===== src/rtl/ir_err_compute.sv =====
// ir_err_compute
// Sequences the eight IR line sensors through the shared A2D one frame at a
// time. Each frame forms a signed, position-weighted sum of the readings,
// scales it down by an arithmetic shift and saturates it to 11 bits for the
// steering PID.
//
// Ports:
//   clk          system clock
//   rst_n        asynchronous active-low reset
//   go           run enable; frames are taken only while high
//   cnv_cmplt    A2D conversion done (one-cycle pulse)
//   res          A2D result, unsigned, valid with cnv_cmplt
//   strt_cnv     one-cycle pulse starting an A2D conversion
//   chnnl        A2D channel select, stable from strt_cnv until cnv_cmplt
//   IR_en        IR emitter enable
//   err_sat      signed saturated error
//   err_vld      one-cycle strobe: err_sat/line_present just updated
//   line_present some channel >= LINE_THRES in the last completed frame
module ir_err_compute #(
   parameter int unsigned SETTLE_CYCLES = 4096,
   parameter logic [11:0] LINE_THRES    = 12'h080,
   parameter int unsigned ERR_SHIFT     = 3
) (
   input  logic               clk,
   input  logic               rst_n,
   input  logic               go,
   input  logic               cnv_cmplt,
   input  logic [11:0]        res,
   output logic               strt_cnv,
   output logic [2:0]         chnnl,
   output logic               IR_en,
   output logic signed [10:0] err_sat,
   output logic               err_vld,
   output logic               line_present
);

   localparam logic [2:0] IDLE   = 3'd0;
   localparam logic [2:0] SETTLE = 3'd1;
   localparam logic [2:0] CONV   = 3'd2;
   localparam logic [2:0] WAIT   = 3'd3;
   localparam logic [2:0] CALC   = 3'd4;

   localparam logic [15:0] SETTLE_LAST = 16'(SETTLE_CYCLES - 1);

   logic [2:0]         state;
   logic [15:0]        settle_cnt;
   logic signed [16:0] acc;
   logic               seen;

   // Weights are powers of two, so the product is a shift of the
   // zero-extended reading. Worst case magnitude 8*4095 fits in 17 bits.
   function automatic logic signed [16:0] weigh(input logic [2:0] ch,
                                                input logic [11:0] r);
      logic signed [16:0] mag;
      mag = $signed({5'b0, r});
      case (ch)
         3'd0:    weigh = -(mag <<< 3);
         3'd1:    weigh = -(mag <<< 2);
         3'd2:    weigh = -(mag <<< 1);
         3'd3:    weigh = -mag;
         3'd4:    weigh = mag;
         3'd5:    weigh = mag <<< 1;
         3'd6:    weigh = mag <<< 2;
         default: weigh = mag <<< 3;
      endcase
   endfunction

   // Arithmetic shift floors toward minus infinity, then clamp to 11 bits.
   function automatic logic signed [10:0] sat11(input logic signed [16:0] a);
      logic signed [16:0] t;
      t = a >>> ERR_SHIFT;
      if (t > 17'sd1023)
         sat11 = $signed(11'h3FF);
      else if (t < -17'sd1024)
         sat11 = $signed(11'h400);
      else
         sat11 = $signed(t[10:0]);
   endfunction

   // Emitter stays on through settle and all eight conversions; it drops
   // only in IDLE and for the single CALC cycle between frames.
   assign strt_cnv = (state == CONV);
   assign IR_en    = (state == SETTLE) || (state == CONV) || (state == WAIT);

   always_ff @(posedge clk or negedge rst_n) begin
      if (!rst_n) begin
         state        <= IDLE;
         settle_cnt   <= '0;
         acc          <= '0;
         seen         <= 1'b0;
         chnnl        <= '0;
         err_sat      <= '0;
         err_vld      <= 1'b0;
         line_present <= 1'b0;
      end else begin
         err_vld <= 1'b0;
         // Dropping go abandons the frame outright, even over a
         // simultaneous cnv_cmplt; the published outputs are left alone.
         if ((state != IDLE) && !go) begin
            state <= IDLE;
            chnnl <= '0;
         end else begin
            case (state)
               IDLE: begin
                  if (go) begin
                     state      <= SETTLE;
                     settle_cnt <= '0;
                     acc        <= '0;
                     seen       <= 1'b0;
                  end
               end
               SETTLE: begin
                  if (settle_cnt == SETTLE_LAST) begin
                     state <= CONV;
                     chnnl <= '0;
                  end else begin
                     settle_cnt <= settle_cnt + 16'd1;
                  end
               end
               CONV: begin
                  state <= WAIT;
               end
               // Accumulate stage: one weighted reading per conversion
               WAIT: begin
                  if (cnv_cmplt) begin
                     acc <= acc + weigh(chnnl, res);
                     if (res >= LINE_THRES)
                        seen <= 1'b1;
                     if (chnnl == 3'd7) begin
                        state <= CALC;
                     end else begin
                        chnnl <= chnnl + 3'd1;
                        state <= CONV;
                     end
                  end
               end
               // Output stage: publish the frame and restart settling
               CALC: begin
                  err_sat      <= sat11(acc);
                  line_present <= seen;
                  err_vld      <= 1'b1;
                  state        <= SETTLE;
                  settle_cnt   <= '0;
                  acc          <= '0;
                  seen         <= 1'b0;
                  chnnl        <= '0;
               end
               default: begin
                  state <= IDLE;
               end
            endcase
         end
      end
   end

endmodule


===== config.mk =====
export PLATFORM = asap7
export DESIGN_NAME = ir_err_compute
export DESIGN_NICKNAME = d
export VERILOG_FILES = /design/src/rtl/ir_err_compute.sv
export SDC_FILE = /design/constraint.sdc
export NUM_CORES = 1
export LEC_CHECK = 0
export ABC_AREA = 1
export BUFFER_PORTS_ARGS = -buffer_cell BUFx2_ASAP7_75t_R
export CAP_MARGIN = 20
export CELL_PAD_IN_SITES_DETAIL_PLACEMENT = 2
export CELL_PAD_IN_SITES_GLOBAL_PLACEMENT = 2
export CORE_AREA = 1 1 17.3 14.3
export CORNER = TC
export CTS_CLUSTER_SIZE = 25
export DETAILED_ROUTE_END_ITERATION = 7
export DIE_AREA = 0 0 18.3 15.3
export GPL_TIMING_DRIVEN = 0
export PLACE_DENSITY = 0.83
export SLEW_MARGIN = 20
export SYNTH_ARGS = -nofsm -noshare
export SYNTH_HDL_FRONTEND = slang
export SYNTH_SLANG_ARGS = --single-unit

===== constraint.sdc =====
# times in ps, capacitances in fF
create_clock -name clk -period 420 [get_ports clk]
set_input_delay 42 -clock clk [delete_from_list [all_inputs] [get_ports clk]]
set_output_delay 42 -clock clk [all_outputs]
set_load 5 [all_outputs]

==> results.md, run 1 <==
- Netlist Area Pre-Place: 77.6 um2
- Drc violations: 0
- Global Route Usage Sum: 8.31%
- Layout Nets: 792
- Initial Utilization: 36.8%
- Slew @ Worst Pin: 99.4 ps
- Share of flip-flops with an asynchronous set or reset: 100%
- Relative slew slack: 68.9%
- H-tree depth: 2
- Die area: 280 um2
- Main synth FF type: DFFASRHQNx1
- ANT cells: 0
- Largest net degree at the start of global routing: 54
- Site row count: 48
- Critical Path End Type: flop
- Pre-Repair DR Iteration Count: 4
- Worst-path clk slew: 33 ps
- Setup TNS: -13.3 ps
- GR Overflow Total: 0
- Die W: 18.3 um
- Port-buffer cells: 28
- Total CTS buffers: 5
- CP Max Fanout: 8
- Via count: 5852
- Synth warn: 1
- Cells after Synth: 633
- Post-synthesis sequential area ratio: 25.9%
- Antenna-violating nets left: 0
- RSZ-0062 raised after global routing: yes
- Most frequent cells in the layout: 92 x NAND2x1, 90 x INVx1, 55 x NOR2x1
- I/O pins: 34
- First-pass GRT wire length: 3010 um
- Synthesized area per cell: 0.123 um2
- Crit Path Category: flop to flop
- Worst hold path type: input port to flop
- Final clock skew: 5.41 ps
- Core area: 211 um2
- Total detailed-routing wirelength: 1930 um
- Max rail drop VDD: 2.69 mV
- Final hold vios: 0
- Synthesis-to-finish area growth: 20.0%
- Worst setup margin: -5.70 ps
- CP Launch Type: flop
- Failing checks: negative setup slack
- Leak pwr: 77.7 nW
- FF+latch count, synth: 53
- Run status: finished with violations
- Period minus WS final: 426 ps
- Total power: 0.816 mW
- Final setup viols: 4
- Worst skew pair latency: 63 ps
- Final Wtd Congestion: 0.568
- Post-synthesis cell type count: 39
- CTS tree: built
- Share of cells above drive strength 1: 30.3%
- Vias in the first global route: 5823
- CTS Root Cell: BUFx4
- Max clock buf depth: 2
- Max-cap violations: 0
- Achievable frequency: 2350 MHz
- Wire per inst: 2.21 um
- CTS Sinks: 53
- Tcrit/Tclk final: 101%
- Die Y: 15.3 um
- Worst hold margin: 8.39 ps
- Commonest non-fill, non-tap cell in the layout: NAND2x1
- DPL Wire Length: 1460 um
- Worst Path Required: 464 ps
- Via-per-instance ratio: 6.71
- Max Slew Vio Count: 0
- Worst path arrival time: 469 ps
- PD cells: 8770 nW/um2
- 1st-iter DRT viols: 65
-- routing by layer --
| metal | part of all wire, % | wire [um] | vias up | track usage, % |
|---|---|---|---|---|
| M1 | - | - | 2262 | - |
| M2 | 43 | 819 | 3388 | 19.8 |
| M3 | 52 | 1000 | 188 | 17.7 |
| M4 | 4.2 | 81 | 14 | 1.15 |
| M5 | 1.0 | 20 | 0 | 1.29 |
| M6 | 0 | 0 | 0 | 0 |
| M7 | 0 | 0 | - | 0 |
-- registers in the layout, indices dropped and copies added, names as in the netlist --
| register | cells |
|---|---|
| err_sat | 11 |
| acc | 17 |
| state | 3 |
| err_vld | 1 |
| line_present | 1 |
| seen | 1 |
| settle_cnt | 16 |
| chnnl | 3 |
-- synthesized netlist by cell type (2+ instances only) --
cell type    count  area share, %
XOR2x1           5            1.1
NOR2x2          11            2.1
NAND3x1         24            5.0
NAND2x2          7            1.3
OR2x2            4           0.45
XNOR2x2          4           0.83
NOR3x1          13            2.7
OA21x2          10            1.3
AO21x1          20            2.3
INVx1           97            5.5
MAJx2            3           0.51
BUFx8            2           0.45
INVx2            2           0.15
AND2x2          30            3.4
BUFx4f           2           0.30
XOR2x2          22            4.5
OR3x1            7           0.79
AOI21x1         31            4.7
AND3x1          19            2.1
BUFx6f           4           0.75
OAI22x1         17            3.2
AO32x1          12            1.8
NAND2x1        102             12
OR4x1            2           0.26
INVx3            5           0.47
NOR2x1          58            6.5
BUFx3            3           0.34
BUFx2            7           0.66
DFFASRHQNx1     53             26
AO22x1          11            1.9
OAI21x1         38            5.7
-- area by class of cell --
cell class,instances,area [um2]
sequential,53,20.1
clock buffer,6,0.714
buffer,18,2.03
timing repair buffer,83,7.45
tie,53,2.32
inverter,104,4.99
multi-input combinational,457,52.3
clock inverter,2,0.394
fill,1374,118
tap,96,2.80
-- final timing paths --
check	from	end	slack [ps]	depth (start not counted)
max	chnnl[1]	acc[14]	-6	16
min	cnv_cmplt	acc[7]	8	2
max reg2reg	chnnl[1]	acc[14]	-6	16
min reg2reg	settle_cnt[14]	settle_cnt[14]	68	1
max in group asynchronous	rst_n	acc[12]	310	5
min in group asynchronous	rst_n	state[0]	11	3
-- critical path: stages (launching register included) --
cell,delay [ps]
DFFASRHQNx1,66
BUFx6f,28
NOR2x2,23
NAND2x2,27
BUFx3,27
OAI21x1,14
NOR3x1,18
NAND2x1,20
NOR2x2,15
NAND2x2,20
XOR2x1,37
NOR2x1,21
BUFx3,22
NAND2x1,13
OAI21x1,14
AND2x2,23
OAI21x1,12
-- through the flow --
step / std cells / area (um2) / setup slack, ps / utilization, %
after detailed placement: 809 / 84.7 / -43.0 / 40.2
after CTS: 846 / 89.9 / 0.216 / 42.7
final: 872 / 93.0 / -5.70 / 44.2
after global routing: 872 / 93.0 / -23.6 / 44.2
after floorplan: 685 / 79.8 / 3.77 / -
after global placement: 809 / 84.7 / -32.3 / 40.2
-- cells by family after synthesis --
kind of cell             synth area share (%)
XOR/XNOR                                 6.73
AND/OR/NAND/NOR                          36.8
adder cells (fa/ha/maj)                 0.771
other                                  0.0564
buffers and inverters                    8.59
AO/OA/AOI/OAI                            21.1
flip-flops                               25.9
-- where the power goes --
| part | total, mW | internal (mW) | switching [mW] |
|---|---|---|---|
| sequential | 0.135 | 0.118 | 0.0171 |
| clock | 0.0892 | 0.0346 | 0.0545 |
| combinational | 0.592 | 0.251 | 0.340 |
-- timing repair --
action | CTS | global route
pin swaps | 32 | 29
endpoints found under the hold margin | 0 | 16
resized for setup | 31 | 12
setup endpoints to repair | 28 | 17
setup buffers | 29 | 21
hold buffers | 0 | 3
(Power assumes the default switching activity.)
==> inputs of run 2 (changes only) <==
Settings changed: CORE_AREA 1 1 17.3 14.3 to 1 1 16 13.2, DIE_AREA 0 0 18.3 15.3 to 0 0 17 14.2, PLACE_DENSITY 0.83 to 0.92.
Clock period 420 ps to 505 ps, I/O delays scaled along.
==> results.md, run 2 (same netlist as run 1, synthesis figures left out) <==
- Run status: finished, final reports clean (was finished with violations)
- Via-per-instance ratio: 6.85 (was 6.71)
- Achievable frequency: 2120 MHz (was 2350 MHz)
- Biggest regs: acc (17), settle_cnt (16), err_sat (11) (unchanged)
- WP depth: 14 (was 16)
- Antenna-violating nets left: 0 (unchanged)
- Die area: 241 um2 (was 280 um2)
- Crit path max-delay cell type: DFFASRHQNx1 (unchanged)
- Final hold vios: 0 (unchanged)
- RSZ-0062 raised after global routing: no (was yes)
- Critical Path End Type: flop (unchanged)
- Place WS: 39.4 ps (was -43.0 ps)
- Cell area after layout: 86.1 um2 (was 93.0 um2)
- Commonest non-fill, non-tap cell in the layout: NAND2x1 (unchanged)
- Post-route non-filler standard cell count: 813 (was 872)
- CTS Sinks: 53 (unchanged)
- Post-cts sizing count: 0 (was 31)
- Synthesis-to-finish area growth: 11.1% (was 20.0%)
- Initial Utilization: 43.6% (was 36.8%)
- Leak pwr: 65.7 nW (was 77.7 nW)
- DPL Wire Length: 1450 um (was 1460 um)
- Critical R2R Launch: settle_cnt[1] (was chnnl[1])
- Slew @ Worst Pin: 101 ps (was 99.4 ps)
- Global Route Usage Sum: 9.36% (was 8.31%)
- Site row count: 44 (was 48)
- Setup TNS: 0 ps (was -13.3 ps)
- CP Launch Type: flop (unchanged)
- Max reg flops: 17 (unchanged)
- CTS Root Cell: BUFx4 (unchanged)
- CP Max Fanout: 7 (was 8)
- Period minus WS final: 471 ps (was 426 ps)
- Worst-path clk slew: 31 ps (was 33 ps)
- Cell mode on critical path: NAND2x1 (was OAI21x1)
- Max Slew Vio Count: 0 (unchanged)
- Final clock skew: 4.44 ps (was 5.41 ps)
- Port-buffer cells: 28 (unchanged)
- Final setup viols: 0 (was 4)
- CTS tree: built (unchanged)
- I/O pins: 34 (unchanged)
- Worst path arrival time: 512 ps (was 469 ps)
- Vias in the first global route: 5656 (was 5823)
- Layout Nets: 741 (was 792)
- Share of cells above drive strength 1: 21.9% (was 30.3%)
- First-pass GRT wire length: 2880 um (was 3010 um)
- Worst hold path type: input port to asynchronous set/reset pin (was input port to flop)
- Total CTS buffers: 5 (unchanged)
- Placed cell areas: 84.4 um2 (was 84.7 um2)
- Final Wtd Congestion: 0.557 (was 0.568)
- Critical Path Max Stage Delay: 76 ps (was 66 ps)
- CP delay by family, top: simple AND/OR/NAND/NOR gates (unchanged)
- Worst r2r dst: settle_cnt[14] (was acc[14])
- Max-cap violations: 0 (unchanged)
- Worst skew pair latency: 62 ps (was 63 ps)
- Largest net degree at the start of global routing: 54 (unchanged)
- ANT cells: 0 (unchanged)
- Drc violations: 0 (unchanged)
- Crit. Startpoint: settle_cnt[1] (was chnnl[1])
- Die W: 17 um (was 18.3 um)
- Worst Path Required: 546 ps (was 464 ps)
- Worst R2R Setup Slack: 34 ps (was -6 ps)
- CP Buf/Inv Count: 2 (was 3)
- Total detailed-routing wirelength: 1780 um (was 1930 um)
- Die Y: 14.2 um (was 15.3 um)
- Most flop-heavy register: acc (unchanged)
- Pre-Repair DR Iteration Count: 3 (was 4)
- GR Overflow Total: 0 (unchanged)
- Max clock buf depth: 2 (unchanged)
- Cells after DPL: 801 (was 809)
- Via count: 5565 (was 5852)
- Reg2reg path depth: 14 (was 16)
- Worst setup margin: 34.3 ps (was -5.70 ps)
- Crit Path Category: flop to flop (unchanged)
- Crit-path cells: OR4x1 > NOR2x1 > AND2x2 > NAND3x1 > NOR2x1 > NAND2x1 > NOR2x1 > NAND2x1 > INVx1 > NAND2x1 > NAND2x1 > INVx1 > AO21x1 > OAI22x1 (was BUFx6f > NOR2x2 > NAND2x2 > BUFx3 > OAI21x1 > NOR3x1 > NAND2x1 > NOR2x2 > NAND2x2 > XOR2x1 > NOR2x1 > BUFx3 > NAND2x1 > OAI21x1 > AND2x2 > OAI21x1)
- Max rail drop VDD: 1.65 mV (was 2.69 mV)
- Core area: 178 um2 (was 211 um2)
- H-tree depth: 2 (unchanged)
- PD cells: 7110 nW/um2 (was 8770 nW/um2)
- Relative slew slack: 68.3% (was 68.9%)
- Wire per inst: 2.19 um (was 2.21 um)
- 1st-iter DRT viols: 66 (was 65)
- Most frequent cells in the layout: 102 x NAND2x1, 97 x INVx1, 58 x NOR2x1 (was 92 x NAND2x1, 90 x INVx1, 55 x NOR2x1)
- Tcrit/Tclk final: 93.2% (was 101%)
==> run 2: cell types whose count changed in the layout (fill, tap and decap cells not counted), moves of 5 or more <==
cell	delta
BUFx3	-43
NAND2x1	+10
NAND2x2	-10
BUFx6f	-8
INVx1	+7
INVx2	-5
==> run 2: final cells by class <==
class	count	area, um2
buffer	18	1.94
clock buffer	7	0.787
clock inverter	1	0.117
fill	1210	91.6
inverter	104	4.72
multi-input combinational	457	50.8
sequential	53	20.1
tap	88	2.57
tie	53	2.32
timing repair buffer	32	2.83
==> run 2: worst register-to-register path, stage by stage, from the launching register on <==
cell and delay, ps:
DFFASRHQNx1 76, OR4x1 52, NOR2x1 19, AND2x2 29, NAND3x1 21, NOR2x1 17
NAND2x1 17, NOR2x1 18, NAND2x1 17, INVx1 22, NAND2x1 26, NAND2x1 48
INVx1 40, AO21x1 37, OAI22x1 15
==> run 2: routing by layer <==
layer | wire length [um] | part of all wire, % | track usage [%]
M2 | 738 | 41 | 22.4
M3 | 929 | 52 | 20.1
M4 | 97 | 5.4 | 1.21
M5 | 16 | 0.90 | 1.33
M6 | 0 | 0 | 0
M7 | 0 | 0 | 0
==> run 2: where the power goes <==
group	total (mW)	switching [mW]	internal (mW)	leakage (nW)
clock	0.0732	0.0435	0.0298	1.13
sequential	0.114	0.0159	0.0978	7.62
combinational	0.425	0.259	0.166	57.0
==> run 2: timing repair <==
| action | in CTS | in global routing |
|---|---|---|
| endpoints found under the hold margin | 0 | 7 |
| hold buffers | 0 | 2 |
| setup buffers | 0 | 0 |
==> run 2: through the flow <==
stage,hold WS [ps],power [mW],util [%]
3_3_place_gp,61.5,0.528,47.5
2_1_floorplan,29.3,0.485,-
5_1_grt,13.5,0.640,48.5
6_report,15.9,0.612,48.5
3_5_place_dp,62.5,0.539,47.5
4_1_cts,15.0,0.613,48.0
==> run 2: worst max-delay path by stage <==
stage,to
floorplan,acc[12]
global placement,settle_cnt[14]
detailed placement,settle_cnt[14]
CTS,settle_cnt[14]
global route,settle_cnt[1]
finish,settle_cnt[14]
